<file path="src/rtl/ad77xx_spi_master.sv">
// Serial master for AD7705/AD7706-class delta-sigma ADCs: register transfers,
// interface sync, hardware reset pulse and DRDY-driven round-robin auto reads.
module ad77xx_spi_master #(
    parameter int CLK_DIV      = 4,
    parameter int NUM_CH       = 2,
    parameter int RST_CYCLES   = 64,
    parameter int DRDY_TIMEOUT = 1000000
) (
    input  logic        clk,
    input  logic        rst_n,
    input  logic        cmd_valid,
    output logic        cmd_ready,
    input  logic [1:0]  cmd_op,
    input  logic [2:0]  cmd_reg,
    input  logic [1:0]  cmd_ch,
    input  logic [23:0] cmd_wdata,
    input  logic        auto_en,
    output logic        rsp_valid,
    output logic [23:0] rsp_data,
    output logic [1:0]  rsp_ch,
    output logic        rsp_err,
    output logic        adc_sclk,
    output logic        adc_din,
    input  logic        adc_dout,
    output logic        adc_cs_n,
    input  logic        adc_drdy_n,
    output logic        adc_rst_n
);
    localparam int DIV_W = (CLK_DIV > 1) ? $clog2(CLK_DIV) : 1;
    localparam int RST_W = $clog2(RST_CYCLES + 1);
    localparam int TO_W  = $clog2(DRDY_TIMEOUT + 1);
    localparam logic [DIV_W-1:0] DIV_LAST = DIV_W'(CLK_DIV - 1);
    localparam logic [RST_W-1:0] RST_LAST = RST_W'(RST_CYCLES - 1);
    localparam logic [TO_W-1:0]  TO_LAST  = TO_W'(DRDY_TIMEOUT - 1);
    localparam logic [1:0]       CH_LAST  = 2'(NUM_CH - 1);

    typedef enum logic [2:0] {
        S_IDLE, S_CS_SETUP, S_SHIFT_CMD, S_WAIT_DRDY,
        S_SHIFT_DATA, S_CS_HOLD, S_DONE, S_RST_PULSE
    } state_t;

    state_t r_state, w_next;

    logic [DIV_W-1:0] r_div;
    logic             r_half;
    logic [5:0]       r_bit, r_len;
    logic [31:0]      r_tx;
    logic [23:0]      r_rx;
    logic             r_rd, r_sync, r_wait, r_auto, r_err, r_drdy_q;
    logic [1:0]       r_ch, r_auto_ch;
    logic [RST_W-1:0] r_rst_cnt;
    logic [TO_W-1:0]  r_to_cnt;
    logic             r_sclk, r_din, r_cs_n, r_adc_rst_n, r_rsp_valid, r_rsp_err;
    logic [23:0]      r_rsp_data;
    logic [1:0]       r_rsp_ch;

    function automatic logic [5:0] f_len(input logic [2:0] rs);
        case (rs)
            3'd3:       f_len = 6'd16;
            3'd5:       f_len = 6'd0;
            3'd6, 3'd7: f_len = 6'd24;
            default:    f_len = 6'd8;
        endcase
    endfunction

    // Left-align the N-bit payload so it follows the comm byte MSB first.
    function automatic logic [23:0] f_align(input logic [23:0] d, input logic [5:0] n);
        case (n)
            6'd8:    f_align = {d[7:0], 16'hFFFF};
            6'd16:   f_align = {d[15:0], 8'hFF};
            default: f_align = d;
        endcase
    endfunction

    logic        w_idle, w_host, w_auto, w_start, w_rd, w_shifting;
    logic        w_tick, w_mid, w_bit_end, w_last, w_enter, w_bit_start, w_timed_out;
    logic [1:0]  w_op, w_ch;
    logic [2:0]  w_reg;
    logic [5:0]  w_len;
    logic [7:0]  w_cb;

    assign w_idle  = (r_state == S_IDLE);
    assign w_host  = w_idle & cmd_valid;
    assign w_auto  = w_idle & auto_en & ~cmd_valid & ~adc_drdy_n;
    assign w_start = w_host | w_auto;
    assign w_op    = w_host ? cmd_op  : 2'd1;
    assign w_reg   = w_host ? cmd_reg : 3'd3;
    assign w_ch    = w_host ? cmd_ch  : r_auto_ch;
    assign w_rd    = (w_op == 2'd1);
    assign w_len   = f_len(w_reg);
    assign w_cb    = {1'b0, w_reg, w_rd, 1'b0, w_ch};

    assign w_shifting = (r_state == S_SHIFT_CMD) || (r_state == S_SHIFT_DATA);
    assign w_tick     = (r_div == DIV_LAST);
    assign w_mid      = w_shifting & w_tick & ~r_half;
    assign w_bit_end  = w_shifting & w_tick & r_half;
    assign w_last     = (r_bit == 6'd0);
    assign w_timed_out = (r_state == S_WAIT_DRDY) && r_drdy_q && (r_to_cnt == TO_LAST);

    always_comb begin
        w_next = r_state;
        case (r_state)
            S_IDLE:      if (w_start) w_next = (w_op == 2'd3) ? S_RST_PULSE : S_CS_SETUP;
            S_CS_SETUP:  if (w_tick) w_next = r_sync ? S_SHIFT_DATA : S_SHIFT_CMD;
            S_SHIFT_CMD: if (w_bit_end && w_last) begin
                if (r_wait)             w_next = S_WAIT_DRDY;
                else if (r_len == 6'd0) w_next = S_CS_HOLD;
                else                    w_next = S_SHIFT_DATA;
            end
            S_WAIT_DRDY: begin
                if (!r_drdy_q)        w_next = S_SHIFT_DATA;
                else if (w_timed_out) w_next = S_CS_HOLD;
            end
            S_SHIFT_DATA: if (w_bit_end && w_last) w_next = S_CS_HOLD;
            S_CS_HOLD:    if (w_tick) w_next = S_DONE;
            S_DONE:       w_next = S_IDLE;
            S_RST_PULSE:  if (r_rst_cnt == RST_LAST) w_next = S_DONE;
            default:      w_next = S_IDLE;
        endcase
    end

    assign w_enter     = (w_next != r_state);
    assign w_bit_start = ((w_next == S_SHIFT_CMD) || (w_next == S_SHIFT_DATA)) && (w_enter || w_bit_end);

    always_ff @(posedge clk or negedge rst_n) begin
        if (!rst_n) r_state <= S_IDLE;
        else        r_state <= w_next;
    end

    always_ff @(posedge clk or negedge rst_n) begin
        if (!rst_n) begin
            r_div <= '0;  r_half <= 1'b0;  r_bit <= '0;  r_len <= '0;
            r_tx <= '1;   r_rx <= '0;
            r_rd <= 1'b0; r_sync <= 1'b0;  r_wait <= 1'b0; r_auto <= 1'b0;
            r_err <= 1'b0; r_drdy_q <= 1'b1;
            r_ch <= '0;   r_auto_ch <= '0; r_rst_cnt <= '0; r_to_cnt <= '0;
            r_sclk <= 1'b1; r_din <= 1'b1; r_cs_n <= 1'b1; r_adc_rst_n <= 1'b1;
            r_rsp_valid <= 1'b0; r_rsp_err <= 1'b0; r_rsp_data <= '0; r_rsp_ch <= '0;
        end else begin
            r_drdy_q    <= adc_drdy_n;
            r_rsp_valid <= 1'b0;
            r_div       <= (w_enter || w_tick) ? '0 : r_div + 1'b1;
            r_to_cnt    <= (r_state == S_WAIT_DRDY) ? r_to_cnt + 1'b1 : '0;

            if (w_start) begin
                r_ch   <= w_ch;
                r_auto <= w_auto;
                r_rd   <= w_rd;
                r_sync <= (w_op == 2'd2);
                r_wait <= w_rd && (w_reg == 3'd3);
                r_len  <= (w_op == 2'd2) ? 6'd32 : w_len;
                r_tx   <= (w_op == 2'd2) ? '1 : {w_cb, w_rd ? 24'hFFFFFF : f_align(cmd_wdata, w_len)};
                r_rx   <= '0;
                r_err  <= 1'b0;
                if (w_op == 2'd3) begin
                    r_adc_rst_n <= 1'b0;
                    r_rst_cnt   <= '0;
                end else begin
                    r_cs_n <= 1'b0;
                end
            end

            if (r_state == S_RST_PULSE) begin
                r_rst_cnt <= r_rst_cnt + 1'b1;
                if (w_next == S_DONE) r_adc_rst_n <= 1'b1;
            end

            // Falling SCLK launches the next DIN bit; rising SCLK samples DOUT.
            if (w_bit_start) begin
                r_sclk <= 1'b0;
                r_din  <= r_tx[31];
                r_tx   <= {r_tx[30:0], 1'b1};
                r_half <= 1'b0;
                r_bit  <= w_enter ? ((w_next == S_SHIFT_CMD) ? 6'd7 : r_len - 6'd1) : r_bit - 6'd1;
            end else if (w_mid) begin
                r_sclk <= 1'b1;
                r_half <= 1'b1;
                if (r_state == S_SHIFT_DATA) r_rx <= {r_rx[22:0], adc_dout};
            end

            if (w_enter && ((w_next == S_WAIT_DRDY) || (w_next == S_CS_HOLD))) r_din <= 1'b1;
            if (w_timed_out) r_err <= 1'b1;
            if ((r_state == S_CS_HOLD) && w_tick) r_cs_n <= 1'b1;

            if (w_enter && (w_next == S_DONE)) begin
                r_rsp_valid <= 1'b1;
                r_rsp_data  <= (r_rd && !r_err) ? r_rx : '0;
                r_rsp_err   <= r_err;
                r_rsp_ch    <= r_ch;
                if (r_auto) r_auto_ch <= (r_auto_ch == CH_LAST) ? 2'd0 : r_auto_ch + 2'd1;
            end
        end
    end

    assign cmd_ready = w_idle;
    assign rsp_valid = r_rsp_valid;
    assign rsp_data  = r_rsp_data;
    assign rsp_ch    = r_rsp_ch;
    assign rsp_err   = r_rsp_err;
    assign adc_sclk  = r_sclk;
    assign adc_din   = r_din;
    assign adc_cs_n  = r_cs_n;
    assign adc_rst_n = r_adc_rst_n;

endmodule

</file>
<file path="config.mk">
export PLATFORM = asap7
export DESIGN_NAME = ad77xx_spi_master
export DESIGN_NICKNAME = d
export VERILOG_FILES = /design/src/rtl/ad77xx_spi_master.sv
export SDC_FILE = /design/constraint.sdc
export NUM_CORES = 1
export LEC_CHECK = 0
export BUFFER_PORTS_ARGS = -buffer_cell BUFx4_ASAP7_75t_R
export CELL_PAD_IN_SITES_DETAIL_PLACEMENT = 0
export CELL_PAD_IN_SITES_GLOBAL_PLACEMENT = 1
export CORE_ASPECT_RATIO = 0.8
export CORE_MARGIN = 1
export CORE_UTILIZATION = 53
export CORNER = WC
export DETAILED_ROUTE_END_ITERATION = 7
export PLACE_DENSITY_LB_ADDON = 0.1
export SYNTH_ARGS = -nofsm -noshare
export SYNTH_HDL_FRONTEND = slang
export SYNTH_SLANG_ARGS = --single-unit
export TNS_END_PERCENT = 1
</file>
<file path="constraint.sdc">
# times in ps, capacitances in fF
create_clock -name clk -period 1060 [get_ports clk]
set_input_delay 106 -clock clk [delete_from_list [all_inputs] [get_ports clk]]
set_output_delay 106 -clock clk [all_outputs]
set_load 1 [all_outputs]
</file>
==> results by group, run 1 <==
CTS
  • Number of setup buffers added after CTS: 0
  • Clock Pin Slew Worst Setup and Hold Paths: 25 ps
  • H-tree lvl count: 4
  • CTS tree: built
  • CTS buffer count: 17
  • CTS root buffer: BUFx4
  • # clock sinks: roughly 140
  • Clk buf depth: 2
  • Worst skew pair latency: 127 ps

Cells and area
  • P&R area growth vs syn: 18.25%
  • Nets: 916
  • Fill cells: 984
  • Layout cell share with drive strength beyond 1: 23.65%
  • Most frequent cells in the layout: 139 x DFFASRHQNx1, 139 x TIEHIx1, 89 x INVx1
  • Non-Filler Instances: approximately 980
  • Ant diodes: 0

Timing
  • Setup TNS: 0 ps
  • Max Clock Skew: 10.09 ps
  • Slew headroom: between 10% and 20%
  • Slew Limit Fails: 0
  • Fin crit period: 824.7 ps
  • Final Hold Vio Count: 0
  • Final worst slack: 235.3 ps
  • Highest clock rate: about 1.2 GHz
  • Hold WS: 16.20 ps
  • Final setup fails: 0
  • Slew @ Worst Pin: 261.8 ps
  • RSZ-0062 raised after global routing: no
  • Period utilization: just under 80%

Drt
  • DRT iter0 DRCs: around 210
  • Vias/cell: 7.345
  • DRC viols: 0
  • M4 WL: around 210 um
  • WL M2: 782 um
  • Total routed wirelength: 2.067 mm
  • Drt wl/cell: around 2.1 um
  • Routed wl M3: 986 um
  • DR vias: 7227
  • DRT antenna net count: 0
  • TritonRoute pass-1 iters: 4

Placement
  • DPL Wire Length: 1.499 mm
  • Pre-CTS WS: 251.5 ps
  • Number of port buffers: 69
  • GP Congestion: around 0.57
  • Placed Cells: 950

Global routing
  • First-pass GRT wire length: 3.286 mm
  • Total Routing Usage GR: 9.769%
  • Number of global-route vias before repair: about 6.5k
  • Largest net degree at the start of global routing: slightly above 70
  • GRT Residual Overflow: 0

Floorplan
  • Die height: 14.64 um
  • Die area: 260.7 um2
  • CORE AREA: 195.8 um2
  • IO Pins: 70
  • Initial core utilization: about 54%
  • Row count: 46
  • Die width: ~18 um

Critical path
  • Crit Path Class: reg2reg
  • Critical path peak fanout: 28
  • Req. time, crit path: about 1200 ps
  • Crit end category: register
  • Startpoint types: register
  • Crit path DAT: 916 ps

Worst hold path
  • Hold Path Class: in2async

Synth
  • Avg Cell Area, Syn: 0.1542 um2
  • Synth cell types: 38
  • Post-synth top flop: DFFASRHQNx1
  • Synth top area cells: DFFASRHQNx1 50%, AO221x1 4.8%, OAI21x1 4.5%
  • Async SR Flop Fraction: 100.0%
  • Synth area leader: DFFASRHQNx1
  • Post-synthesis sequential area ratio: 49.75%
  • Top cell type's share of synthesized area: 49.75%
  • Cell area after synthesis: 105.9 um2
  • Mapped Cells: 687
  • Register bit count reported by yosys: roughly 140
  • Syn. warnings: 1

Outcome
  • Outcome: complete, no violations

Pwr
  • P_leak: 1366 nW
  • Max VDD drop: 1.096 mV
  • Total Power: 0.2159 mW
  • PwrDens: 1724 nW/um2

Flow run
  • Max Cap Viol: 0
[final cells by class]
| cell class | instances | area (um2) | share of cell area [%] |
|---|---|---|---|
| clock inverter | 14 | 2.537 | 2.026 |
| inverter | 92 | 4.068 | 3.248 |
| clock buffer | 18 | 3.543 | 2.829 |
| tie | 139 | 6.080 | 4.854 |
| timing repair buffer | 76 | 7.640 | 6.100 |
| sequential | 139 | 52.69 | 42.07 |
| tap | 92 | 2.683 | 2.142 |
| multi-input combinational | 414 | 46.00 | 36.73 |
[flip-flops by register name, indices dropped and copies added, names as in the netlist, 2 cells and up]
signal	cells
r_auto_ch	2
r_bit	6
r_ch	2
r_div	2
r_len	3
r_rst_cnt	7
r_rx	24
r_state	3
r_to_cnt	20
r_tx	32
rsp_ch	2
rsp_data	24
[per-stage QoR]
stage               utilization [%]  instance area (um2)
floorplan                         -                111.9
global placement              60.77                119.0
detailed placement            60.77                119.0
CTS                           63.91                125.2
global route                  63.95                125.2
finish                        63.95                125.2
[critical path: stages (launching register included)]
cell,delay (ps)
DFFASRHQNx1,149
INVx2,62
OR3x1,49
INVx2,38
NAND2x1,109
AND5x1,94
OR3x1,38
AO21x1,63
AND2x2,107
AO221x1,71
[final timing paths]
kind / start / to / slack (ps) / cells past startpoint
min reg2reg: r_tx[31] / adc_din / 81 / 1
max in group asynchronous: rst_n / r_tx[23] / 732 / 3
max reg2reg: r_state[1] / r_tx[16] / 235 / 9
min: rst_n / r_rst_cnt[1] / 16 / 2
max: r_state[1] / r_tx[16] / 235 / 9
min in group clk: adc_dout / r_rx[0] / 19 / 3
[power breakdown]
part	internal, mW	total [mW]	switching, mW
Sequential	0.0868	0.0876	0.000433
Clock	0.0618	0.117	0.0556
Combinational	0.00321	0.0108	0.00667
Total	0.152	0.216	0.0627
[synthesized netlist by cell type (2+ instances only)]
master	number
DFFASRHQNx1	139
INVx1	90
OR3x1	43
NAND2x1	41
OAI21x1	41
AO221x1	35
BUFx2	34
OA21x2	33
AND3x1	32
AND2x2	28
AO21x1	27
OAI22x1	26
NOR2x1	18
OR2x2	12
OA211x2	8
AO22x1	7
AOI211x1	7
AOI21x1	7
OR4x1	7
BUFx3	6
OA31x2	5
XOR2x2	5
AND4x1	4
AND5x1	4
AO211x2	4
AO32x1	4
NAND3x1	3
XNOR2x2	3
INVx2	2
NOR3x1	2
OR5x1	2
XNOR2x1	2
[per-layer routing]
layer | vias to the layer above | GRT usage, % | part of all wire [%]
M7 | - | 0 | 0
M6 | 0 | 0 | 0
M5 | 0 | 3.269 | 4.1
M4 | 68 | 3.130 | 10
M3 | 469 | 18.23 | 48
M2 | 4039 | 23.65 | 38
M1 | 2651 | - | -
[timing repair]
| item | in CTS | in global routing |
|---|---|---|
| resized for setup | 0 | 0 |
| hold endpoints to repair | 1 | 4 |
| hold buffers | 1 | 1 |
| setup endpoints to repair | 0 | 0 |
[logic make-up after synthesis]
group           count (synthesis)  synth area share (%)
compound gates                208                 25.04
xor+xnor                       10                 1.542
buf+inv                       133                 6.773
flops                         139                 49.75
other cells                     1               0.04130
simple gates                  196                 16.85
Note: power is estimated with default switching activity, not from simulation.
==> run 2: changes to the inputs <==
CORE_UTILIZATION = 45   (was 53)
clock period = 680 ps   (was 1060 ps; I/O delays follow)
==> run 2 against run 1 <==
Net effect: sequential power rose by 55%; global-route usage fell by 0.78 points; via count rose by 4.0%; cell count rose by 5.1%; flip-flop and latch count did not move; largest cell class unchanged.
==> results by group, run 2 (same netlist as run 1, synthesis figures left out) <==
Floorplan
  • Die area: 301.1 um2 (+15%)
  • CORE AREA: 231.1 um2 (+18%)
  • Die width: 19.15 um (+7.6%)
  • Row count: 50 (+8.7%)
  • Die height: 15.72 um (+7.4%)
  • Initial core utilization: 45.83% (-8.3 points)
  • IO Pins: 70 (unchanged)

CTS
  • # clock sinks: 139 (unchanged)
  • Worst skew pair latency: 127 ps (about the same)
  • CTS tree: built
  • CTS buffer count: 17 (unchanged)
  • CTS root buffer: BUFx4
  • Clk buf depth: 2 (unchanged)
  • Number of setup buffers added after CTS: 0 (unchanged)
  • Clock Pin Slew Worst Setup and Hold Paths: 24 ps (about the same)
  • H-tree lvl count: 4 (unchanged)

Global routing
  • Total Routing Usage GR: 8.990% (-0.78 points)
  • Largest net degree at the start of global routing: 67 (-6.9%)
  • Number of global-route vias before repair: 6768 (+4.5%)
  • GRT Residual Overflow: 0 (unchanged)
  • First-pass GRT wire length: 3.486 mm (+6.1%)

Timing
  • Slew Limit Fails: 0 (unchanged)
  • Max Clock Skew: 12.48 ps (+2.392 ps)
  • Slew @ Worst Pin: 265.8 ps (+4.022 ps)
  • Period utilization: 95.80% (+18 points)
  • RSZ-0062 raised after global routing: no
  • Final Hold Vio Count: 0 (unchanged)
  • Hold WS: 6.827 ps (-9.373 ps)
  • Setup TNS: 0 ps (unchanged)
  • Final setup fails: 0 (unchanged)
  • Fin crit period: 651.4 ps (-173.3 ps)
  • Slew headroom: 16.94% (-1.3 points)
  • Final worst slack: 28.56 ps (-206.7 ps)
  • Highest clock rate: 1.535 GHz (+27%)

Drt
  • DR vias: 7519 (+4.0%)
  • DRC viols: 0 (unchanged)
  • TritonRoute pass-1 iters: 4 (unchanged)
  • Vias/cell: 7.272 (-0.99%)
  • Drt wl/cell: 2.081 um (-0.92%)
  • DRT antenna net count: 0 (unchanged)
  • Total routed wirelength: 2.152 mm (+4.1%)
  • DRT iter0 DRCs: 243 (+17%)

Pwr
  • P_leak: 1434 nW (+4.9%)
  • Max VDD drop: 1.896 mV (+73%)
  • PwrDens: 2606 nW/um2 (+51%)

Critical path
  • Crit end category: register
  • Crit-path max cell delay: 135 ps (-13 ps)
  • Critical path, cell by cell: XNOR2x1, OR4x1, OA31x2, AO211x2, OA211x2, OR3x1, OA21x2, AO221x1
  • Startpoint types: register
  • Crit Path Class: reg2reg
  • Req. time, crit path: 790 ps (-362 ps)
  • Family with the most delay on the worst path: compound AO/OA/AOI/OAI gates
  • Critical path peak fanout: 22 (-21%)
  • Worst Path Buf+Inv: 0 (-2)
  • Slowest stage cell, crit path: DFFASRHQNx1
  • Crit path DAT: 762 ps (-155 ps)

Cells and area
  • Register area: 52.69 um2 (unchanged)
  • Layout cell share with drive strength beyond 1: 27.09% (+3.4 points)
  • Final core occ: 55.44% (-8.5 points)
  • Largest reg by FF count: r_tx
  • Multi-input logic area: 46.06 um2 (+0.13%)
  • Fill cells: 1251 (+27%)
  • Max reg flops: 32 (unchanged)
  • P&R area growth vs syn: 20.97%
  • Post-route cell area: 128.1 um2 (+2.3%)
  • Nets: 958 (+4.6%)
  • Ant diodes: 0 (unchanged)
  • Most frequent cells in the layout: 139 x DFFASRHQNx1, 139 x TIEHIx1, 89 x INVx1

Outcome
  • Outcome: complete, no violations

Placement
  • DPL Wire Length: 1.557 mm (+3.9%)
  • Number of port buffers: 69 (unchanged)
  • GP Congestion: 0.5674 (-0.82%)
  • Area of placed instances: 121.7 um2 (+2.3%)
  • Pre-CTS WS: 22.85 ps (-228.6 ps)

Flow run
  • Max Cap Viol: 0 (unchanged)

Worst hold path
  • Hold Path Class: in2reg
[run 2: worst paths after layout]
check | cells after the start | endpoint | slack [ps] | start
min in group asynchronous | 3 | r_ch[1] | 10 | rst_n
worst max-delay path | 8 | r_tx[23] | 29 | r_state[1]
worst max register to register | 8 | r_tx[23] | 29 | r_state[1]
max in group asynchronous | 4 | r_tx[8] | 492 | rst_n
worst min-delay path | 4 | r_rx[0] | 7 | adc_dout
worst min register to register | 1 | rsp_data[13] | 81 | rsp_data[13]
[run 2: layer usage]
metal,global-route usage [%],vias to the layer above,wire length [um]
M7,0,-,0
M6,0,0,0
M5,2.108,0,52
M4,2.070,55,176
M3,17.62,413,1045
M2,22.31,4315,879
M1,-,2736,-
[run 2: repair_timing]
item,in CTS,in global routing
hold endpoints to repair,67,2
endpoints found under the setup margin,0,23
resized for setup,0,1
hold buffers,9,2
[run 2: power breakdown]
part / internal (mW) / switching [mW]
Sequential: 0.135 / 0.000644
Combinational: 0.00567 / 0.0107
Clock: 0.0956 / 0.0846
[run 2: final cells by class]
type                            instances  area share (%)
Sequential cell                       139           41.13
Multi-Input combinational cell        414           35.95
Timing Repair Buffer                  118           8.387
Tie cell                              139           4.746
Inverter                               92           3.175
Clock buffer                           18           2.788
Tap cell                              100           2.276
Clock inverter                         14           1.548
[run 2: per-stage QoR]
step,power [mW],instances
after floorplan,0.1457,825
after global placement,0.1558,991
after detailed placement,0.1559,991
after CTS,0.3360,1032
after global routing,0.3434,1034
final,0.3339,1034
[run 2: worst min-delay path, stage by stage]
cell and delay (ps):
BUFx2 23, BUFx4 37, INVx1 14, OAI22x1 13
==> run 3: changes to the inputs <==
ABC_AREA = 1   (was unset)
CORE_UTILIZATION = 44   (was 45)
==> run 3 against run 2 <==
Net effect: utilization shrank 2.0 points; setup slack gained 3.7 ps; register-to-register slack gained 4 ps; sequential power shrank 4%; global-route usage shrank 0.69 points; critical path depth grew 6; clock skew shrank 4.2 ps; hold slack gained 3.0 ps; wire length grew 1.6%; flip-flop and latch count is the same.
==> results by group, run 3 <==
Pwr
  • Flop pwr share: 39.9% (-0.9 points)
  • Pint: 0.2390 mW (+1.1%)
  • Max VDD drop: 1.182 mV (-38%)
  • Clk pwr share: 55.0% (+1.0 points)
  • Switching share of power: 26.57% (-2.2 points)
  • P_leak: 1572 nW (+9.6%)
  • Combinational fraction of design power: 5.1% (about the same)
  • PwrDens: 2368 nW/um2 (-9.2%)
  • NetSw: 0.08706 mW (-9.3%)

Critical path
  • Req. time, crit path: 771 ps (-19 ps)
  • Crit Path Class: reg2reg
  • Crit end category: register
  • Startpoint types: register
  • Crit-path max cell delay: 110 ps (-25 ps)
  • Slowest stage cell, crit path: DFFASRHQNx1
  • Most used cell along the critical path: NAND2x1
  • Critical path peak fanout: 19 (-14%)
  • Critical path, cell by cell: NAND2x1, NOR2x1, NAND3x1, INVx1, NAND2x1, OAI21x1, AOI21x1, NAND2x1, AOI21x1, OAI21x1, INVx3, BUFx6f, AOI21x1, NAND2x1
  • Crit path DAT: 739 ps (-23 ps)
  • Reg2Reg Setup Slack: 32 ps (+4 ps)

Cells and area
  • Layout cell share with drive strength beyond 1: 20.76% (-6.3 points)
  • P&R area growth vs syn: 19.26%
  • Most frequent cells in the layout: 139 x DFFASRHQNx1, 139 x TIEHIx1, 131 x INVx1
  • Ant diodes: 0 (unchanged)
  • Non-Filler Instances: 1185 (+15%)
  • Nets: 1104 (+15%)
  • Largest reg by FF count: r_tx
  • Max reg flops: 32 (unchanged)

Drt
  • Drt wl/cell: 1.846 um (-11%)
  • DRC viols: 0 (unchanged)
  • DRT iter0 DRCs: 223 (-8.2%)
  • DRT antenna net count: 0 (unchanged)
  • Total routed wirelength: 2.187 mm (+1.6%)
  • TritonRoute pass-1 iters: 3 (-1)
  • Vias/cell: 6.592 (-9.3%)
  • DR vias: 7812 (+3.9%)
  • Routed wl M3: 1.008 mm (-3.5%)
  • M4 WL: 149 um (-15%)
  • WL M2: 973 um (+11%)

Synth
  • Avg Cell Area, Syn: 0.1396 um2 (-9.4%)
  • Synth cell types: 28 (-26%)
  • Syn. warnings: 1 (unchanged)
  • Post-synth top flop: DFFASRHQNx1
  • Mapped Cells: 831 (+21%)
  • Register bit count reported by yosys: 139 (unchanged)
  • Async SR Flop Fraction: 100.0% (unchanged)
  • Most common cell in the netlist: DFFASRHQNx1
  • Synth top area cells: DFFASRHQNx1 45%, OAI21x1 7.5%, NAND2x1 6.0%
  • Synth area leader: DFFASRHQNx1
  • Most instantiated cells after synthesis: 139 x DFFASRHQNx1, 134 x INVx1, 79 x NAND2x1, 75 x OAI21x1, 57 x NOR2x1
  • Post-synthesis sequential area ratio: 45.41% (-4.3 points)
  • Top cell type's share of synthesized area: 45.41% (-4.3 points)
  • Cell area after synthesis: 116.0 um2 (+9.6%)

CTS
  • CTS buffer count: 17 (unchanged)
  • Clk buf depth: 2 (unchanged)
  • # clock sinks: 139 (unchanged)
  • H-tree lvl count: 4 (unchanged)
  • CTS tree: built
  • CTS root buffer: BUFx4
  • Worst skew pair latency: 125 ps (-3 ps)
  • Clock Pin Slew Worst Setup and Hold Paths: 23 ps (about the same)

Timing
  • Slew Limit Fails: 0 (unchanged)
  • Final worst slack: 32.23 ps (+3.672 ps)
  • Fin crit period: 647.8 ps (-3.672 ps)
  • Slew headroom: 18.29% (+1.3 points)
  • Setup TNS: 0 ps (unchanged)
  • Period utilization: 95.26% (-0.54 points)
  • Max Clock Skew: 8.258 ps (-4.219 ps)
  • Slew @ Worst Pin: 261.5 ps (-4.319 ps)
  • Highest clock rate: 1.544 GHz (+0.57%)
  • Final setup fails: 0 (unchanged)
  • Final Hold Vio Count: 0 (unchanged)
  • RSZ-0062 raised after global routing: no

Global routing
  • Number of global-route vias before repair: 7079 (+4.6%)
  • Largest net degree at the start of global routing: 42 (-37%)
  • First-pass GRT wire length: 3.527 mm (+1.2%)
  • GRT Residual Overflow: 0 (unchanged)
  • Total Routing Usage GR: 8.302% (-0.69 points)

Floorplan
  • Die height: 16.53 um (+5.1%)
  • IO Pins: 70 (unchanged)
  • Initial core utilization: 44.83% (-1.0 points)
  • Row count: 53 (+6.0%)
  • Die area: 333.1 um2 (+11%)
  • CORE AREA: 258.9 um2 (+12%)
  • Die width: 20.16 um (+5.2%)

Placement
  • Placed Cells: 1139 (+15%)
  • Number of port buffers: 69 (unchanged)
  • GP Congestion: 0.5579 (-1.7%)
  • DPL Wire Length: 1.584 mm (+1.7%)
  • Pre-CTS WS: 13.30 ps (-9.551 ps)

Flow run
  • Max Cap Viol: 0 (unchanged)

Outcome
  • Outcome: complete, no violations

Worst hold path
  • Hold Path Class: in2reg
-- run 3: path summary, 6_finish.rpt --
path / depth (start not counted) / end / start
setup / recovery: 14 / r_tx[16] / r_bit[1]
hold / removal: 3 / r_auto / cmd_valid
setup reg to reg: 14 / r_tx[16] / r_bit[1]
hold reg to reg: 1 / r_rx[9] / r_rx[8]
max in group asynchronous: 5 / r_tx[18] / rst_n
min in group asynchronous: 4 / r_to_cnt[1] / rst_n
-- run 3: through the flow --
step           total power, mW  hold slack, ps  instance area, um2  util (%)
5_1_grt                 0.3381           4.370               138.4     53.46
6_report                0.3277           9.873               138.4     53.46
3_3_place_gp            0.1498           81.76               132.2     51.07
3_5_place_dp            0.1498           81.89               132.2     51.07
2_1_floorplan           0.1399           25.16               122.1         -
4_1_cts                 0.3302           6.214               137.8     53.22
-- run 3: power by group through the flow --
stage,clock network (mW),logic (mW),registers [mW]
after global routing,0.189,0.0180,0.131
after detailed placement,0,0.0159,0.134
after global placement,0,0.0159,0.134
final,0.180,0.0168,0.131
after floorplan,0,0.00596,0.134
after CTS,0.183,0.0167,0.131
-- run 3: layout make-up --
| type | instances | area, um2 |
|---|---|---|
| fillers | 1443 | 120.5 |
| multi-input cells | 512 | 54.03 |
| flip-flops and latches | 139 | 52.69 |
| repair buffers | 122 | 11.52 |
| tie cells | 139 | 6.080 |
| inverters | 136 | 6.051 |
| clock buffers | 22 | 4.170 |
| well taps | 106 | 3.091 |
| clock inverters | 9 | 0.7582 |
-- run 3: critical path: cells and delay by family (launching register included) --
| family | cells | cell delay, ps |
|---|---|---|
| AO/OA/AOI/OAI | 5 | 147 |
| buffers and inverters | 3 | 140 |
| flip-flops | 1 | 110 |
| AND/OR/NAND/NOR | 6 | 204 |
-- run 3: routing by layer --
layer / vias to the layer above / part of all wire, % / GRT usage [%]
M1: 3038 / - / -
M2: 4396 / 44 / 21.07
M3: 315 / 46 / 15.35
M4: 63 / 6.8 / 2.347
M5: 0 / 2.5 / 2.109
M6: 0 / 0 / 0
M7: - / 0 / 0
-- run 3: repair_timing --
item,in CTS,in global routing
setup buffers,0,6
hold buffers,8,0
endpoints found under the setup margin,0,19
hold endpoints to repair,66,0
-- run 3: cells by family after synthesis --
family / Yosys count / share of synthesized area, %
AO/OA/AOI/OAI: 216 / 20.78
XOR/XNOR: 5 / 0.6910
buffers and inverters: 179 / 7.991
flip-flops: 139 / 45.41
other: 1 / 0.03769
AND/OR/NAND/NOR: 291 / 25.09
